$ cat src/rtl/postnorm_seq.sv
// Sequential post-normalizer and round-to-nearest-even stage for the FP multiplier.
// Shifts the raw product into place one bit per cycle, then packs sign/exponent/fraction with flags.
module postnorm_seq #(
    parameter int WEXP    = 8,
    parameter int WSIG    = 23,
    parameter int WEXPSUM = 10
) (
    input  logic                   clk,
    input  logic                   rst,
    input  logic                   in_valid,
    output logic                   in_ready,
    input  logic [2*WSIG+1:0]      prod,
    input  logic [WEXPSUM-1:0]     expsum,
    input  logic                   sign,
    output logic                   out_valid,
    input  logic                   out_ready,
    output logic [WEXP+WSIG:0]     result,
    output logic                   underflow,
    output logic                   overflow,
    output logic                   inexact
);

    localparam int M  = 2*WSIG+1;
    localparam int WE = WEXPSUM+1;
    localparam logic signed [WE-1:0] ONE     = WE'(1);
    localparam logic signed [WE-1:0] EXP_MAX = WE'((1 << WEXP) - 1);

    typedef enum logic [2:0] {IDLE, NORM, DENORM, ROUND, DONE} state_t;

    state_t                 state, state_n;
    logic [M:0]             sig, sig_n;
    logic signed [WE-1:0]   exp, exp_n;
    logic                   sticky, sticky_n;
    logic                   s, s_n;
    logic [WEXP+WSIG:0]     result_n;
    logic                   underflow_n, overflow_n, inexact_n;

    logic [WSIG:0]          mant, mant_r;
    logic [WSIG+1:0]        mant_inc;
    logic                   guard, rs, round_up;
    logic signed [WE-1:0]   exp_r;
    logic [WEXP-1:0]        field;

    always_ff @(posedge clk or posedge rst) begin
        if (rst) begin
            state     <= IDLE;
            sig       <= '0;
            exp       <= '0;
            sticky    <= 1'b0;
            s         <= 1'b0;
            result    <= '0;
            underflow <= 1'b0;
            overflow  <= 1'b0;
            inexact   <= 1'b0;
        end else begin
            state     <= state_n;
            sig       <= sig_n;
            exp       <= exp_n;
            sticky    <= sticky_n;
            s         <= s_n;
            result    <= result_n;
            underflow <= underflow_n;
            overflow  <= overflow_n;
            inexact   <= inexact_n;
        end
    end

    // Rounding datapath; a carry out of the significand renormalizes to 1.0 with exp+1.
    always_comb begin
        mant     = sig[M:M-WSIG];
        guard    = sig[M-WSIG-1];
        rs       = (|sig[M-WSIG-2:0]) | sticky;
        round_up = guard & (rs | mant[0]);
        mant_inc = {1'b0, mant} + {{(WSIG+1){1'b0}}, round_up};
        if (mant_inc[WSIG+1]) begin
            mant_r = {1'b1, {WSIG{1'b0}}};
            exp_r  = exp + ONE;
        end else begin
            mant_r = mant_inc[WSIG:0];
            exp_r  = exp;
        end
        field = mant_r[WSIG] ? exp_r[WEXP-1:0] : '0;
    end

    always_comb begin
        state_n     = state;
        sig_n       = sig;
        exp_n       = exp;
        sticky_n    = sticky;
        s_n         = s;
        result_n    = result;
        underflow_n = underflow;
        overflow_n  = overflow;
        inexact_n   = inexact;
        in_ready    = 1'b0;
        out_valid   = 1'b0;
        case (state)
            IDLE: begin
                in_ready = 1'b1;
                if (in_valid) begin
                    sig_n    = prod;
                    exp_n    = {expsum[WEXPSUM-1], expsum} + ONE;
                    sticky_n = 1'b0;
                    s_n      = sign;
                    if (prod == '0) begin
                        result_n    = {sign, {(WEXP+WSIG){1'b0}}};
                        underflow_n = 1'b0;
                        overflow_n  = 1'b0;
                        inexact_n   = 1'b0;
                        state_n     = DONE;
                    end else begin
                        state_n = NORM;
                    end
                end
            end
            NORM: begin
                if (!sig[M] && exp > ONE) begin
                    sig_n = {sig[M-1:0], 1'b0};
                    exp_n = exp - ONE;
                end else begin
                    state_n = DENORM;
                end
            end
            // Right shifts stop once the significand empties, bounding very negative exponents.
            DENORM: begin
                if (sig == '0) begin
                    state_n = ROUND;
                end else if (exp < ONE) begin
                    sticky_n = sticky | sig[0];
                    sig_n    = {1'b0, sig[M:1]};
                    exp_n    = exp + ONE;
                end else begin
                    state_n = ROUND;
                end
            end
            ROUND: begin
                if (mant_r[WSIG] && exp_r >= EXP_MAX) begin
                    result_n    = {s, {WEXP{1'b1}}, {WSIG{1'b0}}};
                    overflow_n  = 1'b1;
                    inexact_n   = 1'b1;
                    underflow_n = 1'b0;
                end else begin
                    result_n    = {s, field, mant_r[WSIG-1:0]};
                    overflow_n  = 1'b0;
                    inexact_n   = guard | rs;
                    underflow_n = (guard | rs) & (field == '0);
                end
                state_n = DONE;
            end
            DONE: begin
                out_valid = 1'b1;
                if (out_ready) state_n = IDLE;
            end
            default: state_n = IDLE;
        endcase
    end

endmodule

$ cat config.mk
export PLATFORM = ihp-sg13g2
export DESIGN_NAME = postnorm_seq
export DESIGN_NICKNAME = d
export VERILOG_FILES = /design/src/rtl/postnorm_seq.sv
export SDC_FILE = /design/constraint.sdc
export NUM_CORES = 1
export LEC_CHECK = 0
export BUFFER_PORTS_ARGS = -buffer_cell sg13g2_buf_1
export CAP_MARGIN = 5
export CORE_ASPECT_RATIO = 0.7
export CORE_UTILIZATION = 40
export DETAILED_ROUTE_END_ITERATION = 12
export GPL_ROUTABILITY_DRIVEN = 0
export SYNTH_ARGS = -nofsm -noshare
export SYNTH_HDL_FRONTEND = slang
export SYNTH_SLANG_ARGS = --single-unit
export TNS_END_PERCENT = 1
$ cat constraint.sdc
create_clock -name clk -period 3.15 [get_ports clk]
set_input_delay 0.315 -clock clk [delete_from_list [all_inputs] [get_ports clk]]
set_output_delay 0.315 -clock clk [all_outputs]
set_load 0.1 [all_outputs]
$ cat ihp-sg13g2_excerpts/config.mk
# From ihp-sg13g2/config.mk (excerpt)
# A value set with ?= is a default, which the design's own settings replace.
export DONT_USE_CELLS += \
sg13g2_lgcp_1 \
sg13g2_sighold \
sg13g2_slgcp_1 \
sg13g2_dfrbp_2
export IO_PLACER_V ?= Metal2
export IO_PLACER_H ?= Metal3
export CORE_MARGIN ?= 17.5
export PLACE_DENSITY ?= 0.65
export MIN_ROUTING_LAYER    ?= Metal2
export MAX_ROUTING_LAYER    ?= Metal5
$ cat ihp-sg13g2_excerpts/tech.lef
# From ihp-sg13g2/lef/sg13g2_tech.lef (excerpt)
LAYER Metal2
  TYPE ROUTING ;
  DIRECTION VERTICAL ;
  PITCH 0.48 ;
  WIDTH 0.20 ;
END Metal2
LAYER Metal3
  TYPE ROUTING ;
  DIRECTION HORIZONTAL ;
  PITCH 0.42 ;
  WIDTH 0.20 ;
END Metal3
LAYER Metal4
  TYPE ROUTING ;
  DIRECTION VERTICAL ;
  PITCH 0.48 ;
  WIDTH 0.20 ;
END Metal4
LAYER Metal5
  TYPE ROUTING ;
  DIRECTION HORIZONTAL ;
  PITCH 0.42 ;
  WIDTH 0.20 ;
END Metal5
# From ihp-sg13g2/lef/sg13g2_stdcell.lef (excerpt)
SITE CoreSite
  CLASS CORE ;
  SIZE 0.48 BY 3.78 ;
END CoreSite
$ cat ihp-sg13g2_excerpts/setRC.tcl
# From ihp-sg13g2/setRC.tcl (excerpt)
# Resistance in kohm and capacitance in pF, per um of wire. Final timing uses extracted values instead.
set_layer_rc -layer Metal2 -resistance 2.53519E-03 -capacitance 1.69121E-04
set_layer_rc -layer Metal3 -resistance 1.54329E-03 -capacitance 1.82832E-04
set_layer_rc -layer Metal4 -resistance 6.31424E-04 -capacitance 1.66454E-04
set_layer_rc -layer Metal5 -resistance 6.84051E-04 -capacitance 8.57431E-05
set_wire_rc -signal -resistance 2.07259E-03 -capacitance 1.73072E-04
set_wire_rc -clock -resistance 2.48603E-03 -capacitance 1.44812E-04
$ cat ihp-sg13g2_excerpts/cells.lib
/* An excerpt, not the whole library; the values are those that the flow read. It holds, for a
   selection of cell families, the type with the most total area after synthesis (run 1). It also
   covers part of the worst setup path after layout (run 1). Delay tables are given for some arcs of
   that path, cut to the rows and columns near its slews and loads. Where several tables fit an
   arc's edges, the slowest sets its delay; tables that set no delay on this path are left out.
   Other cells, attributes and tables are omitted. */
/* ihp-sg13g2/lib/sg13g2_stdcell_typ_1p20V_25C.lib */
library (sg13g2_stdcell_typ_1p20V_25C) {
  delay_model : table_lookup;
  capacitive_load_unit (1,pf);
  leakage_power_unit : "1pW";
  time_unit : "1ns";
  voltage_unit : "1V";
  nom_temperature : 25;
  nom_voltage : 1.2;
  operating_conditions (sg13g2_stdcell_typ_1p20V_25C) {
    process : 1;
    temperature : 25;
    voltage : 1.2;
  }
  lu_table_template (TIMING_DELAY_7x7ds1) {
    variable_1 : input_net_transition;
    variable_2 : total_output_net_capacitance;
  }
  cell (sg13g2_a21oi_1) {
    area : 9.072;
    pin (Y) {
      direction : "output";
      function : "!((A1*A2)+B1)";
      timing () {
        related_pin : "B1";
        timing_sense : negative_unate;
        timing_type : combinational;
        when : "(A1 * !A2)";
        cell_rise (TIMING_DELAY_7x7ds1) {
          index_1 ("0.0186, 0.0966");
          index_2 ("0.001, 0.0234");
          values ( \
            "0.0442518, 0.177882", \
            "0.0714742, 0.213119" \
          );
        }
      }
    }
    pin (A1) {
      direction : "input";
      capacitance : 0.00301392;
    }
    pin (A2) {
      direction : "input";
      capacitance : 0.00304949;
    }
    pin (B1) {
      direction : "input";
      capacitance : 0.00287829;
    }
  }
  cell (sg13g2_a221oi_1) {
    area : 14.5152;
    cell_leakage_power : 157.856;
    pin (Y) {
      direction : "output";
      function : "!((A1*A2)+(B1*B2)+C1)";
    }
    pin (A1) {
      direction : "input";
      capacitance : 0.00296655;
    }
    pin (A2) {
      direction : "input";
      capacitance : 0.00300247;
    }
    pin (B1) {
      direction : "input";
      capacitance : 0.00292453;
    }
    pin (B2) {
      direction : "input";
      capacitance : 0.00302059;
    }
    pin (C1) {
      direction : "input";
      capacitance : 0.0028559;
    }
  }
  cell (sg13g2_buf_1) {
    area : 7.2576;
    pin (X) {
      direction : "output";
      function : "A";
      timing () {
        related_pin : "A";
        timing_sense : positive_unate;
        timing_type : combinational;
        cell_rise (TIMING_DELAY_7x7ds1) {
          index_1 ("0.0966, 0.174, 0.3294, 0.6408");
          index_2 ("0.0234, 0.039, 0.0648");
          values ( \
            "0.149228, 0.192875, 0.26469", \
            "0.170779, 0.214343, 0.286279", \
            "0.202704, 0.246186, 0.317797", \
            "0.249008, 0.292117, 0.363637" \
          );
        }
      }
    }
    pin (A) {
      direction : "input";
      capacitance : 0.00226339;
    }
  }
  cell (sg13g2_dfrbpq_1) {
    area : 48.9888;
    cell_leakage_power : 510.516;
    pin (Q) {
      direction : "output";
      function : "IQ";
      timing () {
        related_pin : "CLK";
        timing_sense : non_unate;
        timing_type : rising_edge;
        cell_fall (TIMING_DELAY_7x7ds1) {
          index_1 ("0.0186, 0.0966");
          index_2 ("0.0234, 0.039, 0.0648");
          values ( \
            "0.209118, 0.243731, 0.300859", \
            "0.246853, 0.281603, 0.338701" \
          );
        }
      }
    }
    pin (CLK) {
      direction : "input";
      capacitance : 0.00276968;
    }
    pin (D) {
      direction : "input";
      capacitance : 0.00141962;
    }
    pin (RESET_B) {
      direction : "input";
      capacitance : 0.00508666;
    }
    ff (IQ,IQN) {
      clear : "RESET_B'";
      clocked_on : "CLK";
      next_state : "D";
    }
  }
  cell (sg13g2_nand3_1) {
    area : 9.072;
    pin (Y) {
      direction : "output";
      function : "!(A*B*C)";
      timing () {
        related_pin : "B";
        timing_sense : negative_unate;
        timing_type : combinational;
        cell_fall (TIMING_DELAY_7x7ds1) {
          index_1 ("0.3294, 0.6408");
          index_2 ("0.001, 0.0234");
          values ( \
            "0.119542, 0.308527", \
            "0.151558, 0.395689" \
          );
        }
      }
    }
    pin (A) {
      direction : "input";
      capacitance : 0.00287977;
    }
    pin (B) {
      direction : "input";
      capacitance : 0.00300949;
    }
    pin (C) {
      direction : "input";
      capacitance : 0.00297917;
    }
  }
  cell (sg13g2_nor2_1) {
    area : 7.2576;
    pin (Y) {
      direction : "output";
      function : "!(A+B)";
      timing () {
        related_pin : "B";
        timing_sense : negative_unate;
        timing_type : combinational;
        cell_fall (TIMING_DELAY_7x7ds1) {
          index_1 ("0.0966, 0.174");
          index_2 ("0.001, 0.0234");
          values ( \
            "0.0431965, 0.119781", \
            "0.0545436, 0.154157" \
          );
        }
      }
    }
    pin (A) {
      direction : "input";
      capacitance : 0.00304068;
    }
    pin (B) {
      direction : "input";
      capacitance : 0.00291906;
    }
  }
  cell (sg13g2_nor4_1) {
    area : 10.8864;
    pin (Y) {
      direction : "output";
      function : "!(A+B+C+D)";
      timing () {
        related_pin : "C";
        timing_sense : negative_unate;
        timing_type : combinational;
        cell_rise (TIMING_DELAY_7x7ds1) {
          index_1 ("0.0186, 0.0966, 0.174, 0.3294");
          index_2 ("0.001, 0.0234, 0.039");
          values ( \
            "0.0976314, 0.364548, 0.54786", \
            "0.121566, 0.390387, 0.574334", \
            "0.138547, 0.414868, 0.598958", \
            "0.163263, 0.464243, 0.65016" \
          );
        }
      }
    }
    pin (A) {
      direction : "input";
      capacitance : 0.00298675;
    }
    pin (B) {
      direction : "input";
      capacitance : 0.003003;
    }
    pin (C) {
      direction : "input";
      capacitance : 0.00297233;
    }
    pin (D) {
      direction : "input";
      capacitance : 0.00283259;
    }
  }
  cell (sg13g2_o21ai_1) {
    area : 9.072;
    cell_leakage_power : 126.64;
    pin (Y) {
      direction : "output";
      function : "!((A1+A2)*B1)";
      timing () {
        related_pin : "A2";
        timing_sense : negative_unate;
        timing_type : combinational;
        cell_rise (TIMING_DELAY_7x7ds1) {
          index_1 ("0.0186, 0.0966, 0.174");
          index_2 ("0.0234, 0.039, 0.0648");
          values ( \
            "0.216364, 0.323736, 0.501108", \
            "0.251992, 0.359716, 0.537206", \
            "0.286795, 0.394957, 0.572486" \
          );
        }
      }
    }
    pin (A1) {
      direction : "input";
      capacitance : 0.00337155;
    }
    pin (A2) {
      direction : "input";
      capacitance : 0.0033406;
    }
    pin (B1) {
      direction : "input";
      capacitance : 0.00320963;
    }
  }
}
## The excerpt's cells in the synthesized netlist (run 1)

Instances and area:

| library cell | count | area (um2) |
|---|---|---|
| dfrbpq_1 | 99 | 4849.9 |
| a221oi_1 | 52 | 754.8 |
| a21oi_1 | 75 | 680.4 |
| o21ai_1 | 62 | 562.5 |
| nor2_1 | 71 | 515.3 |
| nor4_1 | 36 | 391.9 |
| buf_1 | 52 | 377.4 |
| nand3_1 | 30 | 272.2 |
| types not in the excerpt (24) | 317 | 3368.8 |
| total | 794 | 11773.1 |

## Worst setup path after layout (run 1), arc by arc

Loads are pin plus wire capacitance. Wire resistance can move a delay away from a plain table lookup.

| start of the path | value |
|---|---|
| kind | flip-flop to flip-flop |
| launch clock arrival | 0.2950 ns |

Arcs:

| library cell | arc | transitions | wire delay to the input (ns) | input slew (ns) | fanout | load (pF) | arc delay (ns) |
|---|---|---|---|---|---|---|---|
| dfrbpq_1 | CLK to Q | rise to fall | 0.0000 | 0.0306 | 8 | 0.0333 | 0.2364 |
| nor4_1 | C to Y | fall to rise | 0.0007 | 0.1074 | 3 | 0.0196 | 0.3479 |
| nand3_1 | B to Y | rise to fall | 0.0004 | 0.3736 | 2 | 0.0112 | 0.2141 |
| a21o_1 | A2 to X | fall to fall | 0.0002 | 0.1650 | 2 | 0.0081 | 0.1722 |
| o21ai_1 | A2 to Y | fall to rise | 0.0001 | 0.0440 | 7 | 0.0310 | 0.2804 |
| buf_1 | A to X | rise to rise | 0.0002 | 0.3283 | 6 | 0.0266 | 0.2111 |
| buf_1 | A to X | rise to rise | 0.0003 | 0.1161 | 8 | 0.0406 | 0.2020 |
| buf_1 | A to X | rise to rise | 0.0013 | 0.1706 | 8 | 0.0331 | 0.1966 |
| nor2_1 | B to Y | rise to fall | 0.0005 | 0.1409 | 1 | 0.0036 | 0.0600 |
| a21oi_1 | B1 to Y | fall to rise | 0.0000 | 0.0402 | 1 | 0.0045 | 0.0729 |

| end of the path | value |
|---|---|
| arrival | 2.2922 ns |
| data required time | 3.3149 ns |
| setup slack | 1.0228 ns |

==> qor.yml, run 1 <==
grt_max_degree: 17
grt_pass1_wl_um: 43400
finish.utilization_pct: 45.9
yosysTopAreaCellShare_pct: 41.2
yosys.area_share.simple_pct: 25.4
grt_setup_unrepaired: "false"
fmax_mhz: 470
crit_type: "reg2reg"
syn_area_per_cell_um2: 14.8
finalSetupTns_ns: 0
drt_iter0_markers: 314
wl_um: 27700
syn-num-nets: 857
arrival_ns: 2.29
max_stage_delay_ns: 0.35
antenna_found_initial: 0
worst_clock_skew_ns: 0.00736
postCtsSetupBuffers: 0
syn2layout_area_growth_pct: 11.4
synth_comb_area_leader: "simple AND/OR/NAND/NOR gates"
setup-violations-final: 0
yosysMostFrequentCell: "dfrbpq_1"
tritoncts: "built"
cp_common_cell: "buf_1"
ir_worst_vdd_mv: 7.45
yosysTopAreaCell: "dfrbpq_1"
report.final.slew_viol_count: 0
core_um2: 28600
synth_xor_area_share_pct: 3.82
drv_fanout: 1
clkTransAtPathRegs_ns: 0.03
drc_errors: 0
grt_usage_pct: 8.73
yosysWarningCount: 1
path_cells: "nor4_1 -> nand3_1 -> a21o_1 -> o21ai_1 -> buf_1 -> buf_1 -> buf_1 -> nor2_1 -> a21oi_1"
postCtsHoldBufs: 0
synthTopCellsByArea: "dfrbpq_1 (41%), a221oi_1 (6.4%), a21oi_1 (5.8%)"
boundaryPins: 100
cts_sinks: 99
gr-total-overflow: 0
vias: 6331
startpoint_type: "flip-flop"
dieArea_um2: 42900
slowest_stage: "nor4_1"
maxCapViolations: 0
fin_nets: 981
synth_area_um2: 11800
period_share_pct: 67.5
cpLargestDelayFamily: "simple AND/OR/NAND/NOR gates"
fill_cells: 1745
synth_commonest_cells: "dfrbpq_1 (99), a21oi_1 (75), nand2_1 (73)"
p_seq_share_pct: 39.7
clock_latency_ns: 0.30
hpwlAfterDp_um: 22400
cts_resized: 0
ant_nets: 0
p_int_mw: 4.40
p_leak_nw: 1030
synth_compound_area_share_pct: 19.8
die_y_um: 179
diodes: 0
netlist_instances: 794
ys_ff_latch: 99
drive_gt1_share_pct: 2.48
grt_pass1_vias: 6666
tapCellCount: 0
endpoint_kind: "flip-flop"
die_w_um: 240
status: "finished with violations"
period_needed_ns: 2.13
power_density_nw_per_um2: 580
yosysSeqAreaShare_pct: 41.2
cts_htree_levels: 4
clock_tree.root_cell: "buf_8"
slew_headroom_pct: 74.6
numCtsBuffers: 17
power.share.switching_pct: 42.2
crit_fanout: 8
crit_buf_inv: 3
wire_per_inst_um: 29.8
tightestPinTransition_ns: 0.638
hold_violations: 0
violations: "max-fanout violations"
hold_path.class: "in2reg"
synthMuxAreaShare_pct: 1.25
std_cell_rows: 37
port-buffer-count: 99
synth_cell_types: 32
drt-pass1-iter-count: 4
synth_top_flop_cell: "dfrbpq_1"
vias_per_cell: 6.81
p_switching_mw: 3.21
required_ns: 3.31
start_util_pct: 41.2
pwr-share-clk_pct: 15.4
p_comb_share_pct: 44.8
clk_path_buf_depth: 2
worst reg2reg max path: stages (launching register included):
cell      delay [ns]
dfrbpq_1        0.24
nor4_1          0.35
nand3_1         0.21
a21o_1          0.17
o21ai_1         0.28
buf_1           0.21
buf_1           0.20
buf_1           0.20
nor2_1          0.06
a21oi_1         0.07
power groups by stage:
stage | Combinational [mW] | Sequential [mW] | Clock, mW
2_1_floorplan | 2.20 | 3.53 | 0
3_3_place_gp | 3.35 | 3.03 | 0
3_5_place_dp | 3.37 | 3.03 | 0
4_1_cts | 3.38 | 3.02 | 1.19
5_1_grt | 3.74 | 3.09 | 1.25
6_report | 3.41 | 3.02 | 1.17
cell type report:
type / count / area, um^2 / area share [%]
multi-input cells: 585 / 5920 / 45.1
inverters: 18 / 98.0 / 0.747
repair buffers: 197 / 1440 / 10.9
flip-flops and latches: 99 / 4850 / 37.0
clock inverters: 13 / 70.8 / 0.539
clock buffers: 17 / 749 / 5.71
stage by stage:
step	cell area, um^2	hold slack, ns	instances	total power, mW	setup slack [ns]
2_1_floorplan	11800	0.272	794	5.73	0.922
3_3_place_gp	12300	0.272	899	6.38	0.966
3_5_place_dp	12300	0.275	899	6.40	0.960
4_1_cts	13100	0.203	929	7.59	1.02
5_1_grt	13100	0.217	929	8.07	0.786
6_report	13100	0.230	929	7.60	1.02
sequential cells by signal, summed over array words and instances, names as in the netlist:
register	count
sig	48
inexact	1
underflow	1
exp	11
result	32
sticky	1
overflow	1
state	3
s	1
kinds of logic (layout without fill, tap and decap cells):
group	Yosys count	after routing
AND/OR/NAND/NOR	330	330
AO/OA/AOI/OAI	217	217
buffers and inverters	110	245
flip-flops	99	99
XOR/XNOR	31	31
multiplexers	7	7
worst paths after layout:
| check | startpoint | slack (ns) | endpoint | cells after the start |
|---|---|---|---|---|
| min | sign | 0.23 | s | 2 |
| min in group asynchronous | rst | 0.33 | result[12] | 2 |
| max reg2reg | exp[6] | 1.02 | sig[40] | 9 |
| max | exp[6] | 1.02 | sig[40] | 9 |
| max in group asynchronous | rst | 2.02 | exp[5] | 5 |
| min reg2reg | result[13] | 0.28 | result[13] | 2 |
layer usage:
layer / global-route usage [%] / wire length, um / vias up
Metal1: - / - / 3206
Metal2: 18.9 / 12500 / 2955
Metal3: 16.2 / 14300 / 160
Metal4: 0.0631 / 823 / 10
Metal5: 0 / 76 / -
layout by cell type (no fill, tap or decap), types with 24 or more instances in the layout:
cell type / count
a21oi_1: 75
a221oi_1: 52
and2_1: 42
buf_1: 194
dfrbpq_1: 99
inv_1: 31
nand2_1: 73
nand3_1: 30
nand4_1: 24
nor2_1: 71
nor4_1: 36
o21ai_1: 62
Note: power is estimated with default switching activity, not from simulation.
==> run 2: changes to the inputs <==
Settings changed: ABC_AREA from default to 1.
Clock period 3.15 ns to 2 ns, I/O delays scaled along.
==> run 2 against run 1 <==
Net effect:
- the run ends with max-fanout violations, negative setup slack unresolved
- wire length is 7.7% lower
- cell area is 3.9% higher
- total power is 56% higher
- sequential cell count stayed put
- hold slack worse by 0.14 ns
- clock skew is 0.0087 ns higher
- register-to-register slack worse by 1.2 ns
- critical path type unchanged
==> qor.yml, run 2 <==
final_area_um2: 13600
violations: "max-fanout violations, negative setup slack"
clkTransAtPathRegs_ns: 0.03
std_cell_rows: 36
ant_nets: 0
path_cells: "nand2_2 -> nor3_2 -> nand4_1 -> nor3_2 -> nand4_1 -> nor3_2 -> nand3_1 -> buf_4 -> nor2_2 -> nand3_1 -> buf_1 -> nand2_2 -> nand3b_1 -> nor2_2 -> nand2_2 -> nand2_2 -> nand2_2 -> buf_2 -> nand3_1 -> nand2_1"
die_w_um: 234
period_share_pct: 109
dieArea_um2: 40900
syn-num-nets: 877
ir_worst_vdd_mv: 15.7
drive_gt1_share_pct: 6.95
dpl_cell_area_um2: 12700
worstSetupStartpoint: "sig[24]"
ff2ff_setup_slack_ns: -0.19
grt_usage_pct: 8.41
synthTopCellsByArea: "dfrbpq_1 (44%), nand2_1 (9.9%), o21ai_1 (7.0%)"
yosysWarningCount: 1
crit_fanout: 6
max_stage_delay_ns: 0.19
slowest_stage: "dfrbpq_2"
largest_registers: "sig (48), result (32), exp (11)"
tapCellCount: 0
drt-pass1-iter-count: 4
layout_common_cells: "buf_1 (230), nand2_1 (146), inv_1 (114)"
yosysTopAreaCell: "dfrbpq_1"
worst-path-stages: 20
wl_metal2_um: 12400
report.final.slew_viol_count: 0
grt_pass1_wl_um: 40500
synth_cell_types: 29
largest_register_ffs: 48
period_needed_ns: 2.19
max_flop_register: "sig"
r2r-start: "sig[24]"
grt_pass1_vias: 6352
vias_per_cell: 5.84
die_y_um: 174
arrival_ns: 2.37
clock_latency_ns: 0.31
worst-r2r-cell-count: 20
antenna_found_initial: 0
cpLargestDelayFamily: "simple AND/OR/NAND/NOR gates"
pre_cts_ws_ns: -0.229
port-buffer-count: 99
numCtsBuffers: 17
drt_iter0_markers: 307
start_util_pct: 41.1
wire_per_inst_um: 24.3
metal3_length_um: 12400
layout_setup_ws_ns: -0.189
rr_endpoint: "result[11]"
power_density_nw_per_um2: 871
cp_common_cell: "nand2_2"
crit_buf_inv: 3
endpoint_kind: "flip-flop"
clk_path_buf_depth: 2
worst_clock_skew_ns: 0.0161
drv_fanout: 1
endpoint: "result[11]"
fill_cells: 1667
p_leak_nw: 898
hold_violations: 0
startpoint_type: "flip-flop"
boundaryPins: 100
syn_area_per_cell_um2: 13.7
finalSetupTns_ns: -5.45
tightestPinTransition_ns: 0.450
tritoncts: "built"
clock_tree.root_cell: "buf_8"
drc_errors: 0
synth_commonest_cells: "nand2_1 (152), inv_1 (101), dfrbpq_1 (99)"
metal4WireLength_um: 630
diodes: 0
vias: 6142
gr-total-overflow: 0
required_ns: 2.18
crit_type: "reg2reg"
wl_um: 25500
fmax_mhz: 457
yosysMostFrequentCell: "nand2_1"
maxCapViolations: 0
maxUsedRoutingLayer: "Metal5"
cts_sinks: 99
final_common_cell: "buf_1"
netlist_instances: 814
core_um2: 27000
syn2layout_area_growth_pct: 22.6
yosysSeqAreaShare_pct: 43.6
setup-violations-final: 34
postCtsHoldBufs: 0
hpwlAfterDp_um: 20400
finish.utilization_pct: 50.4
synth_top_flop_cell: "dfrbpq_1"
status: "finished with violations"
slew_headroom_pct: 82.1
fin_nets: 1103
synth_area_um2: 11100
grt_max_degree: 17
hold_path.class: "in2reg"
ys_ff_latch: 99
fin_hold_ws_ns: 0.0937
grt_setup_unrepaired: "true"
yosysTopAreaCellShare_pct: 43.6
cts_htree_levels: 4
## run 2: changes by cell type after synthesis, moves of 32 or more
| cell | change |
|---|---|
| inv_1 | +83 |
| nand2_1 | +79 |
| a221oi_1 | -50 |
| a22oi_1 | +42 |
| and2_1 | -36 |
| a21oi_1 | -32 |
## run 2: routing by layer
metal | up-vias | GRT usage (%)
Metal2 | 2736 | 18.9
Metal1 | 3287 | -
Metal3 | 113 | 15.0
Metal5 | - | 0
Metal4 | 6 | 0.117
## run 2: timing repair
action | CTS | global route
pin swaps | 0 | 2
hold endpoints to repair | 0 | 0
endpoints found under the setup margin | 34 | 70
gates resized for setup | 6 | 12
setup buffers | 1 | 0
## run 2: worst min path at each step
stage	cells after the start	startpoint	endpoint	slack, ns
after floorplan	2	s	s	0.27
after global routing	3	sign	s	0.1
after CTS	3	sign	s	0.09
after global placement	2	result[10]	result[10]	0.28
after detailed placement	2	result[31]	result[31]	0.28
final	3	sign	s	0.09
## run 2: through the flow
step | power, mW | cells
floorplan | 8.32 | 814
global placement | 9.86 | 1020
detailed placement | 9.92 | 1020
CTS | 11.8 | 1051
global route | 12.6 | 1051
finish | 11.9 | 1051
## run 2: power by group
| part | internal, mW | total [mW] | switching, mW |
|---|---|---|---|
| Combinational | 1.83 | 5.48 | 3.65 |
| Sequential | 4.08 | 4.55 | 0.463 |
| Clock | 1.22 | 1.85 | 0.628 |
| Total | 7.13 | 11.9 | 4.74 |
## run 2: cells by family (layout without fill, tap and decap cells)
kind of cell	Yosys count	after routing	share of synthesized area [%]
compound gates	190	190	16.6
buf+inv	153	390	9.40
mux	14	14	2.29
xor+xnor	21	21	2.74
flops	99	99	43.6
simple gates	337	337	25.3
## run 2: cell type report
type                       instances  area, um^2  share of cell area, %
inverter                         103         564                   4.14
clock buffer                      17         749                   5.50
clock inverter                    13        70.8                  0.519
sequential                        99        4850                   35.6
multi-input combinational        562        5270                   38.7
timing repair buffer             257        2120                   15.5
## run 2: tightest hold or removal path, delay by kind of cell
kind	cells	cell delay, ns
AO/OA/AOI/OAI	1	0.07
buffers and inverters	2	0.09
==> run 3: changes to the inputs <==
Settings changed: SKIP_CTS_REPAIR_TIMING from default to 1.
==> run 3 against run 2 <==
Net effect:
- the flow still finishes with violations (max-fanout violations, negative setup slack)
- setup slack worse by 0.19 ns
- non-clock buffer count is 8 higher
- wire length is 0.98% higher
- critical path type unchanged
- critical endpoint is now result[30]
- sequential power hardly changed
- utilization is 0.40 points higher
- via count is 1.2% higher
- first-iteration DRC count is 8.5% higher
- clock skew is 0.0077 ns lower
- register-to-register slack worse by 0.19 ns
- largest cell class unchanged
- global-route usage hardly changed
==> qor.yml, run 3 (synthesized netlist as in run 2, its figures left out) <==
endpoint: "result[30]"
cpLargestDelayFamily: "simple AND/OR/NAND/NOR gates"
vias: 6216
diodes: 0
clkTransAtPathRegs_ns: 0.03
worstHoldStart: "sign"
regArea_um2: 4850
slew_headroom_pct: 82.1
largest_register_ffs: 48
tightestPinTransition_ns: 0.450
path_cells: "nand2_2 -> nor3_2 -> nand4_1 -> nor3_2 -> nand4_1 -> nor3_2 -> nand3_1 -> buf_4 -> nor3_2 -> buf_8 -> nand3_1 -> nand2_2 -> nand2_2 -> nor2_2 -> nand2_2 -> nand2_2 -> nand2_2 -> buf_8 -> nand2_2 -> nand2_2 -> nand2_1"
vias_per_cell: 5.87
grt_setup_unrepaired: "true"
antenna_found_initial: 0
worst_clock_skew_ns: 0.00844
grt_pass1_wl_um: 40400
worstSetupStartpoint: "sig[23]"
power_density_nw_per_um2: 867
max_flop_register: "sig"
tritoncts: "built"
hpwlAfterDp_um: 20400
max_stage_delay_ns: 0.20
core_um2: 27000
syn2layout_area_growth_pct: 23.6
worst-r2r-cell-count: 21
cts_htree_levels: 4
hold_path.class: "in2reg"
wl_um: 25800
clk_path_buf_depth: 2
final_common_cell: "buf_1"
clock_tree.root_cell: "buf_8"
drt-pass1-iter-count: 4
ir_worst_vdd_mv: 13.7
required_ns: 2.19
period_needed_ns: 2.38
slowest_stage: "nand4_1"
crit_type: "reg2reg"
r2r-start: "sig[23]"
grt_max_degree: 17
start_util_pct: 41.1
multiInputGateArea_um2: 5290
cts_sinks: 99
std_cell_rows: 36
drc_errors: 0
grt_pass1_vias: 6338
drv_fanout: 1
crit_buf_inv: 3
boundaryPins: 100
finalSetupTns_ns: -11.71
dieArea_um2: 40900
ff2ff_setup_slack_ns: -0.38
fill_cells: 1663
crit_fanout: 8
tapCellCount: 0
numCtsBuffers: 17
ant_nets: 0
largest_registers: "sig (48), result (32), exp (11)"
worst-path-stages: 21
layout_setup_ws_ns: -0.383
violations: "max-fanout violations, negative setup slack"
layout_common_cells: "buf_1 (235), nand2_1 (143), inv_1 (114)"
die_y_um: 174
hold_violations: 0
fmax_mhz: 420
rr_endpoint: "result[30]"
gr-total-overflow: 0
port-buffer-count: 99
fin_nets: 1111
pre_cts_ws_ns: -0.229
drive_gt1_share_pct: 7.55
endpoint_kind: "flip-flop"
cp_common_cell: "nand2_2"
p_leak_nw: 893
wire_per_inst_um: 24.3
die_w_um: 234
arrival_ns: 2.57
maxCapViolations: 0
report.final.slew_viol_count: 0
period_share_pct: 119
clock_latency_ns: 0.30
status: "finished with violations"
setup-violations-final: 34
grt_usage_pct: 8.40
drt_iter0_markers: 333
startpoint_type: "flip-flop"
run 3: cell types whose count changed in the layout (fill, tap and decap cells not counted), sizes merged:
cell	before	now
buf	274	282
run 3: per-layer routing:
| metal | vias up | share of wire (%) | wire, um | GRT usage (%) |
|---|---|---|---|---|
| Metal1 | 3302 | - | - | - |
| Metal2 | 2763 | 48 | 12500 | 18.9 |
| Metal3 | 147 | 48 | 12400 | 14.9 |
| Metal4 | 4 | 3.1 | 802 | 0.117 |
| Metal5 | - | 0.12 | 31 | 0 |
run 3: layout make-up:
type | count | area share (%)
repair buffers | 265 | 16.1
clock inverters | 13 | 0.515
clock buffers | 17 | 5.46
flip-flops and latches | 99 | 35.3
multi-input cells | 562 | 38.5
inverters | 103 | 4.11
run 3: how the worst min path moves through the flow:
| stage | to | slack (ns) | depth (start not counted) |
|---|---|---|---|
| after floorplan | s | 0.27 | 2 |
| after global placement | result[10] | 0.28 | 2 |
| after detailed placement | result[31] | 0.28 | 2 |
| after CTS | s | 0.09 | 3 |
| after global routing | s | 0.1 | 3 |
| final | s | 0.1 | 3 |
run 3: metrics by stage:
step	util (%)	hold WS, ns	power [mW]	instance area, um^2	instances
2_1_floorplan	-	0.269	8.32	11100	814
3_3_place_gp	47.0	0.282	9.86	12700	1020
3_5_place_dp	47.0	0.282	9.92	12700	1020
4_1_cts	50.1	0.0889	11.8	13500	1050
5_1_grt	50.8	0.0998	12.6	13700	1059
6_report	50.8	0.0990	11.9	13700	1059
run 3: where the power goes:
group,switching (mW),internal [mW]
Sequential,0.463,4.08
Clock,0.630,1.22
Combinational,3.66,1.86
run 3: worst reg2reg max path, stage by stage (launching register included):
cell,delay [ns]
dfrbpq_2,0.19
nand2_2,0.06
nor3_2,0.10
nand4_1,0.20
nor3_2,0.14
nand4_1,0.19
nor3_2,0.15
nand3_1,0.11
buf_4,0.10
nor3_2,0.09
buf_8,0.11
nand3_1,0.11
nand2_2,0.07
nand2_2,0.06
nor2_2,0.07
nand2_2,0.06
nand2_2,0.04
nand2_2,0.17
buf_8,0.14
nand2_2,0.04
nand2_2,0.04
nand2_1,0.03
